**src/rtl/slv_mon_capture_pkg.sv**
```systemverilog
// ============================================================================
// Module   : slv_pkg
// Purpose  : Shared constants and helpers for the slave handshake monitor.
// Revision : 1.0  initial release
// ============================================================================
`default_nettype none

package slv_pkg;

  localparam int MON_DROP_W = 16;

  // Channel-index width, never below one bit so NCH=1 still has a legal port.
  function automatic int ch_width(input int n);
    return (n > 1) ? $clog2(n) : 1;
  endfunction

endpackage

`default_nettype wire

```
**src/rtl/slv_mon_capture_if.sv**
```systemverilog
// ============================================================================
// Module   : slv_mon_capture_if
// Purpose  : Snooped channel bundle plus merged output stream of the monitor.
// Revision : 1.0  initial release
// ============================================================================
`default_nettype none

interface slv_mon_capture_if #(
  parameter int NCH    = 4,
  parameter int DATA_W = 32,
  parameter int TS_W   = 16
);
  localparam int CH_W = slv_pkg::ch_width(NCH);

  logic [NCH-1:0]                  mon_valid;
  logic [NCH-1:0]                  mon_ready;
  logic [NCH*DATA_W-1:0]           mon_data;
  logic                            out_valid;
  logic                            out_ready;
  logic [DATA_W-1:0]               out_data;
  logic [CH_W-1:0]                 out_ch;
  logic [TS_W-1:0]                 out_ts;
  logic [NCH-1:0]                  ovf;
  logic [slv_pkg::MON_DROP_W-1:0]  drop_cnt;

  modport slave (
    input  mon_valid, mon_ready, mon_data, out_ready,
    output out_valid, out_data, out_ch, out_ts, ovf, drop_cnt
  );

  modport master (
    output mon_valid, mon_ready, mon_data, out_ready,
    input  out_valid, out_data, out_ch, out_ts, ovf, drop_cnt
  );

endinterface

`default_nettype wire

```
**src/rtl/slv_mon_capture_fifo.sv**
```systemverilog
// ============================================================================
// Module   : slv_mon_fifo
// Purpose  : Single-clock synchronous FIFO with extra-MSB full/empty pointers.
// Revision : 1.0  initial release
// ============================================================================
`default_nettype none

module slv_mon_fifo #(
  parameter int W     = 32,
  parameter int DEPTH = 16
) (
  input  wire logic         clk,
  input  wire logic         rst,
  input  wire logic         push_i,
  input  wire logic         pop_i,
  input  wire logic [W-1:0] din_i,
  output logic              full_o,
  output logic              empty_o,
  output logic [W-1:0]      dout_o
);

  localparam int AW = $clog2(DEPTH);

  logic [AW:0]  wr_q;
  logic [AW:0]  rd_q;
  logic [W-1:0] mem_q [DEPTH];

  assign empty_o = (wr_q == rd_q);
  assign full_o  = (wr_q[AW] != rd_q[AW]) && (wr_q[AW-1:0] == rd_q[AW-1:0]);
  assign dout_o  = mem_q[rd_q[AW-1:0]];

  always_ff @(posedge clk) begin
    if (rst) begin
      wr_q <= '0;
      rd_q <= '0;
    end else begin
      if (push_i) wr_q <= wr_q + 1'b1;
      if (pop_i)  rd_q <= rd_q + 1'b1;
    end
  end

  always_ff @(posedge clk) begin
    if (push_i) mem_q[wr_q[AW-1:0]] <= din_i;
  end

endmodule

`default_nettype wire

```
**src/rtl/slv_mon_capture.sv**
```systemverilog
// ============================================================================
// Module   : slv_mon_capture
// Purpose  : Captures completed valid/ready transfers on NCH snooped channels
//            into per-channel FIFOs and merges them round-robin onto one stream.
//            Define SLV_MON_TS_EN to store and present a capture timestamp.
// Revision : 1.0  initial release
// ============================================================================
`default_nettype none

module slv_mon_capture
  import slv_pkg::*;
#(
  parameter int NCH    = 4,
  parameter int DATA_W = 32,
  parameter int DEPTH  = 16,
  parameter int TS_W   = 16
) (
  input  wire logic         clk,
  input  wire logic         rst,
  slv_mon_capture_if.slave  mon
);

  localparam int CH_W = ch_width(NCH);
  localparam int ND_W = $clog2(NCH + 1);

`ifdef SLV_MON_TS_EN
  typedef struct packed {
    logic [DATA_W-1:0] data;
    logic [TS_W-1:0]   ts;
  } entry_t;
`else
  typedef struct packed {
    logic [DATA_W-1:0] data;
  } entry_t;
`endif

  localparam int ENT_W = $bits(entry_t);

  logic [NCH-1:0]        fire, full, empty, push, pop, drop;
  entry_t                fifo_din  [NCH];
  entry_t                fifo_dout [NCH];
  logic                  any, load;
  logic [CH_W-1:0]       grant, cand, ptr_q, ptr_d;
  logic                  out_valid_q;
  logic [DATA_W-1:0]     out_data_q;
  logic [CH_W-1:0]       out_ch_q;
  logic [NCH-1:0]        ovf_q;
  logic [MON_DROP_W-1:0] drop_cnt_q, drop_cnt_d;
  logic [ND_W-1:0]       ndrop;
  logic [MON_DROP_W:0]   drop_sum;

`ifdef SLV_MON_TS_EN
  logic [TS_W-1:0] ts_q;
  logic [TS_W-1:0] out_ts_q;

  always_ff @(posedge clk) begin
    if (rst) ts_q <= '0;
    else     ts_q <= ts_q + TS_W'(1);
  end
`endif

  generate
    for (genvar i = 0; i < NCH; i++) begin : g_ch
      assign fire[i] = mon.mon_valid[i] & mon.mon_ready[i];
      // A full FIFO still takes the push when the arbiter drains it this cycle.
      assign push[i] = fire[i] & (~full[i] | pop[i]);
      assign drop[i] = fire[i] & full[i] & ~pop[i];
      assign pop[i]  = load & (grant == CH_W'(i));
      assign fifo_din[i].data = mon.mon_data[i*DATA_W +: DATA_W];
`ifdef SLV_MON_TS_EN
      assign fifo_din[i].ts = ts_q;
`endif

      slv_mon_fifo #(
        .W     (ENT_W),
        .DEPTH (DEPTH)
      ) u_fifo (
        .clk     (clk),
        .rst     (rst),
        .push_i  (push[i]),
        .pop_i   (pop[i]),
        .din_i   (fifo_din[i]),
        .full_o  (full[i]),
        .empty_o (empty[i]),
        .dout_o  (fifo_dout[i])
      );
    end
  endgenerate

  // Scan from the far end so the candidate closest to ptr_q wins.
  always_comb begin
    any   = 1'b0;
    grant = '0;
    cand  = '0;
    for (int k = NCH - 1; k >= 0; k--) begin
      cand = CH_W'((int'(ptr_q) + k) % NCH);
      if (!empty[cand]) begin
        any   = 1'b1;
        grant = cand;
      end
    end
  end

  assign load  = (~out_valid_q | mon.out_ready) & any;
  assign ptr_d = (int'(grant) == NCH - 1) ? '0 : grant + CH_W'(1);

  always_ff @(posedge clk) begin
    if (rst) begin
      out_valid_q <= 1'b0;
      out_data_q  <= '0;
      out_ch_q    <= '0;
      ptr_q       <= '0;
    end else if (load) begin
      out_valid_q <= 1'b1;
      out_data_q  <= fifo_dout[grant].data;
      out_ch_q    <= grant;
      ptr_q       <= ptr_d;
    end else if (mon.out_ready) begin
      out_valid_q <= 1'b0;
    end
  end

`ifdef SLV_MON_TS_EN
  always_ff @(posedge clk) begin
    if (rst)       out_ts_q <= '0;
    else if (load) out_ts_q <= fifo_dout[grant].ts;
  end
  assign mon.out_ts = out_ts_q;
`else
  assign mon.out_ts = '0;
`endif

  always_comb begin
    ndrop = '0;
    for (int i = 0; i < NCH; i++) ndrop = ndrop + ND_W'(drop[i]);
    drop_sum   = {1'b0, drop_cnt_q} + (MON_DROP_W + 1)'(ndrop);
    drop_cnt_d = drop_sum[MON_DROP_W] ? '1 : drop_sum[MON_DROP_W-1:0];
  end

  always_ff @(posedge clk) begin
    if (rst) begin
      ovf_q      <= '0;
      drop_cnt_q <= '0;
    end else begin
      ovf_q      <= ovf_q | drop;
      drop_cnt_q <= drop_cnt_d;
    end
  end

  assign mon.out_valid = out_valid_q;
  assign mon.out_data  = out_data_q;
  assign mon.out_ch    = out_ch_q;
  assign mon.ovf       = ovf_q;
  assign mon.drop_cnt  = drop_cnt_q;

endmodule

`default_nettype wire

```
**src/flat_wrapper.sv**
```systemverilog
// flat-port wrapper written by rule: the top's interface ports become plain ports
module slv_mon_capture_flat import slv_pkg::*;
#(
  parameter int NCH    = 4,
  parameter int DATA_W = 32,
  parameter int DEPTH  = 16,
  parameter int TS_W   = 16
)
  (clk, rst, mon_mon_valid, mon_mon_ready, mon_mon_data, mon_out_ready, mon_out_valid, mon_out_data, mon_out_ch, mon_out_ts, mon_ovf, mon_drop_cnt);
  slv_mon_capture_if #(.NCH(NCH), .DATA_W(DATA_W), .TS_W(TS_W)) mon_i ();
  input  wire logic clk;
  input  wire logic rst;
  input wire logic [$bits(mon_i.mon_valid)-1:0] mon_mon_valid;
  input wire logic [$bits(mon_i.mon_ready)-1:0] mon_mon_ready;
  input wire logic [$bits(mon_i.mon_data)-1:0] mon_mon_data;
  input wire logic [$bits(mon_i.out_ready)-1:0] mon_out_ready;
  output wire logic [$bits(mon_i.out_valid)-1:0] mon_out_valid;
  output wire logic [$bits(mon_i.out_data)-1:0] mon_out_data;
  output wire logic [$bits(mon_i.out_ch)-1:0] mon_out_ch;
  output wire logic [$bits(mon_i.out_ts)-1:0] mon_out_ts;
  output wire logic [$bits(mon_i.ovf)-1:0] mon_ovf;
  output wire logic [$bits(mon_i.drop_cnt)-1:0] mon_drop_cnt;
  assign mon_i.mon_valid = mon_mon_valid;
  assign mon_i.mon_ready = mon_mon_ready;
  assign mon_i.mon_data = mon_mon_data;
  assign mon_i.out_ready = mon_out_ready;
  assign mon_out_valid = mon_i.out_valid;
  assign mon_out_data = mon_i.out_data;
  assign mon_out_ch = mon_i.out_ch;
  assign mon_out_ts = mon_i.out_ts;
  assign mon_ovf = mon_i.ovf;
  assign mon_drop_cnt = mon_i.drop_cnt;
  slv_mon_capture #(.NCH(NCH), .DATA_W(DATA_W), .DEPTH(DEPTH), .TS_W(TS_W)) u_core (.clk(clk), .rst(rst), .mon(mon_i));
endmodule
```
**config.mk**
```make
export PLATFORM = ihp-sg13g2
export DESIGN_NAME = slv_mon_capture_flat
export DESIGN_NICKNAME = d
export VERILOG_FILES = /design/src/rtl/slv_mon_capture_pkg.sv /design/src/rtl/slv_mon_capture_if.sv /design/src/rtl/slv_mon_capture_fifo.sv /design/src/rtl/slv_mon_capture.sv /design/src/flat_wrapper.sv
export SDC_FILE = /design/constraint.sdc
export NUM_CORES = 2
export LEC_CHECK = 0
export BUFFER_PORTS_ARGS = -buffer_cell sg13g2_buf_2
export CORE_MARGIN = 22
export CORE_UTILIZATION = 64
export DETAILED_ROUTE_END_ITERATION = 12
export PLACE_DENSITY = 0.85
export SETUP_SLACK_MARGIN = 0.3
export SLEW_MARGIN = 30
export SYNTH_ARGS = -nofsm -noshare
export SYNTH_HDL_FRONTEND = slang
export SYNTH_SLANG_ARGS = --single-unit
```
**constraint.sdc**
```tcl
create_clock -name clk -period 6.3 [get_ports clk]
set_input_delay 1.575 -clock clk [delete_from_list [all_inputs] [get_ports clk]]
set_output_delay 1.575 -clock clk [all_outputs]
set_load 0.005 [all_outputs]
```
==> summary.md <==
| Metric | Value |
|---|---|
| Status | complete, but fails checks |
| Violated checks | max-fanout violations |
| Initial antenna violation count | 3 |
| Internal power | 0.0309 W |
| Chip Width | 576 µm |
| Maximum root-to-sink buffer count | 4 |
| Hold Path Class | flip-flop to flip-flop |
| WHS Path Cells | 2 |
| Global placer's final weighted congestion | 0.523 |
| Num ports | 210 |
| Mean Syn Cell Area | 28.8 µm² |
| Primary FF master, synth | dfrbpq_1 |
| Clock skew | 0.0120 ns |
| Post-route ant nets | 0 |
| Chip height | 576 µm |
| Sequential area share after synthesis | 0.584 |
| Max-slew headroom | 0.567 |
| Vias in the first global route | 62,100 |
| Placed instance count | 8,664 |
| Synth unique cells | 39 |
| Post-synth top area share | 0.584 |
| Max-fanout violation count | 1 |
| CP endpoint kind | flip-flop |
| R2r endpoint | u_core.g_ch[1].u_fifo.mem_q[15][5] |
| First-pass GRT wire length | 514,000 µm |
| Via count | 57,700 |
| Clk pwr share | 0.356 |
| RSZ-0062 raised after global routing | false |
| Cts hold-fix bufs | 0 |
| Slew Viols, Final | 0 |
| Yosys warns | 1 |
| CTS clock-pin slew for the worst setup and hold paths | 0.02 ns |
| Total iterations of the first detailed-routing run | 5 |
| Design Area, Final | 215,000 µm² |
| H-tree depth | 6 |
| Fin cells | 9,064 |
| Final period utilization | 0.639 |
| Pin count of the biggest net entering global routing | 17 |
| Final setup TNS | 0 ns |
| Hold_sp | u_core.mon.ovf[2] |
| Dominant cell type by area after synthesis | dfrbpq_1 |
| Worst path required time | 6.62 ns |
| Initial Util | 0.644 |
| Core Region | 281,000 µm² |
| Clock Latency Late Sink | 0.45 ns |
| Die area | 332,000 µm² |
| IO Port Bufs | 193 |
| Ranking of synthesized cells by area | dfrbpq_1, mux2_1, mux4_1 |
| Switching pwr | 0.00698 W |
| CP startpoint kind | flip-flop |
| Violation count after the first detailed-route iteration | 3,114 |
| Post-layout util | 0.765 |
| # nets final | 9,157 |
| Endpoint, Worst Hold | u_core.mon.ovf[2] |
| Most common cell in the synthesized netlist | dfrbpq_1 |
| Tap cell count | 0 |
| CTS Sinks | 2,161 |
| Arrival @ worst endpoint | 4.35 ns |
| # resized after CTS | 0 |
| Cells after Synth | 6,299 |
| CTS tree | done |
| Pleak | 5910 nW |
| Inserted Clock Buffers | 352 |
| Mapped Area | 181,000 µm² |
| P&R area growth vs syn | 18.7% |
| RR Startpoint | u_core.g_ch[3].u_fifo.wr_q[3] |
| Post-CTS Repair Setup Buffers | 0 |
| P per Cell Area | 176 nW/µm² |
| Peak Freq | 249 MHz |
| Layout cell share with drive strength beyond 1 | 0.0696 |
| Setup violations, final | 0 |
| Switching share of power | 0.184 |
| HPWL Detailed | 255,000 µm |
| CTS Root Cell | buf_16 |
| Drt drc | 0 |
| Total GRT Usage | 0.132 |
| R2R Setup Slk | 2.28 ns |
| Critical Path Fanout Max | 8 |
| FP Rows | 140 |
| Worst Reg2Reg Path Length in Cells | 12 |
| Grt total ovfl | 0 |
| Kind of critical path | flip-flop to flip-flop |
| Detailed-route wire length per cell | 38.6 µm |
| Number of synthesized register bits | 2,161 |
| Minimum clock period | 4.02 ns |
| Vias/cell | 6.36 |
| Detailed Route WL | 350,000 µm |
| Sequential share of power | 0.531 |
| Actual slew at the worst max-slew pin | 1.09 ns |
| List of most frequent post-synthesis cells | dfrbpq_1, mux2_1, mux4_1 |
| Final hold viol count | 0 |
| Max_cap viols | 0 |
| Logic gate share of total power | 0.113 |
| Maximum vdd drop | 4080 µV |
| Placed Area | 197,000 µm² |
## state kept, by name (all words and copies together) (netlist names), named ones only
signal and count:
u_core.g_ch.u_fifo.mem_q 2048, u_core.g_ch.u_fifo.rd_q 20, u_core.g_ch.u_fifo.wr_q 20, u_core.mon.drop_cnt 16, u_core.mon.out_ch 2, u_core.mon.out_data 32, u_core.mon.out_valid 1, u_core.mon.ovf 4
u_core.ptr_q 2
## cell type report
type / instances / area (µm²)
timing repair buffer: 976 / 7460
tie: 2177 / 15800
inverter: 27 / 147
sequential: 2161 / 106000
antenna: 1 / 5.44
multi-input combinational: 3323 / 67900
clock inverter: 1 / 5.44
fill: 9466 / 66200
clock buffer: 398 / 18100
## power groups by stage
stage	Combinational [W]	Sequential (W)	Clock [W]
global route	0.00448	0.0202	0.0140
finish	0.00428	0.0201	0.0135
global placement	0.00405	0.0202	0
floorplan	0.00294	0.0200	0
CTS	0.00417	0.0201	0.0135
detailed placement	0.00412	0.0202	0
## how the worst max path moves through the flow
stage / startpoint / endpoint / slack (ns) / depth (start not counted)
2_1_floorplan: mon_out_ready / u_core.mon.drop_cnt[9] / 3.07 / 16
3_5_place_dp: mon_out_ready / u_core.g_ch[1].u_fifo.mem_q[13][23] / 1.77 / 9
4_1_cts: u_core.g_ch[0].u_fifo.wr_q[1] / u_core.g_ch[1].u_fifo.mem_q[13][12] / 2.07 / 11
3_3_place_gp: mon_out_ready / u_core.g_ch[1].u_fifo.mem_q[13][23] / 1.83 / 9
5_1_grt: u_core.g_ch[3].u_fifo.wr_q[3] / u_core.g_ch[1].u_fifo.mem_q[15][5] / 2.05 / 12
6_report: u_core.g_ch[3].u_fifo.wr_q[3] / u_core.g_ch[1].u_fifo.mem_q[15][5] / 2.28 / 12
## metal layers
layer   vias to the layer above  wire length, µm  global-route usage
Metal5                        -             1600             0.00223
Metal4                       23             9110             0.00492
Metal3                     1008           150000               0.205
Metal2                    27900           190000               0.326
Metal1                    28800                -                   -
## cell families after synthesis
family | after synthesis | synth area share
AOI/OAI and AO/OA | 146 | 0.00817
buffers and inverters | 813 | 0.0419
DFF | 2161 | 0.584
muxes | 2721 | 0.343
and+or+nand+nor | 387 | 0.0179
xor gates and xnor gates | 69 | 0.00552
other | 2 | 0.0000800
## per-stage QoR
step / hold slack, ns / total power [W] / setup slack (ns)
2_1_floorplan: 0.278 / 0.0230 / 3.07
3_3_place_gp: 0.286 / 0.0243 / 1.83
3_5_place_dp: 0.286 / 0.0244 / 1.77
4_1_cts: 0.273 / 0.0378 / 2.07
5_1_grt: 0.317 / 0.0386 / 2.05
6_report: 0.295 / 0.0379 / 2.28
## cell usage in the layout, fill, tap and decap left out, types with 33 or more instances in the layout
| master | netlist | layout |
|---|---|---|
| nand3_1 | 36 | 36 |
| buf_16 | 3 | 398 |
| and2_1 | 33 | 33 |
| buf_2 | 152 | 198 |
| tiehi | 1 | 2161 |
| mux4_1 | 640 | 640 |
| nand2_1 | 119 | 119 |
| a21oi_1 | 89 | 89 |
| buf_1 | 505 | 776 |
| xnor2_1 | 43 | 43 |
| dfrbpq_1 | 2161 | 2161 |
| nor2_1 | 114 | 114 |
| mux2_1 | 2081 | 2081 |
## critical path: stages (launching register included)
cell,delay [ns]
dfrbpq_1,0.28
xor2_1,0.13
nor4_1,0.58
nand4_1,0.30
a21oi_1,0.15
and3_1,0.24
nor2_1,0.10
nor2_1,0.18
nand3_1,0.30
nor3_1,0.79
buf_4,0.37
buf_1,0.25
mux2_1,0.22
(Power assumes the default switching activity.)
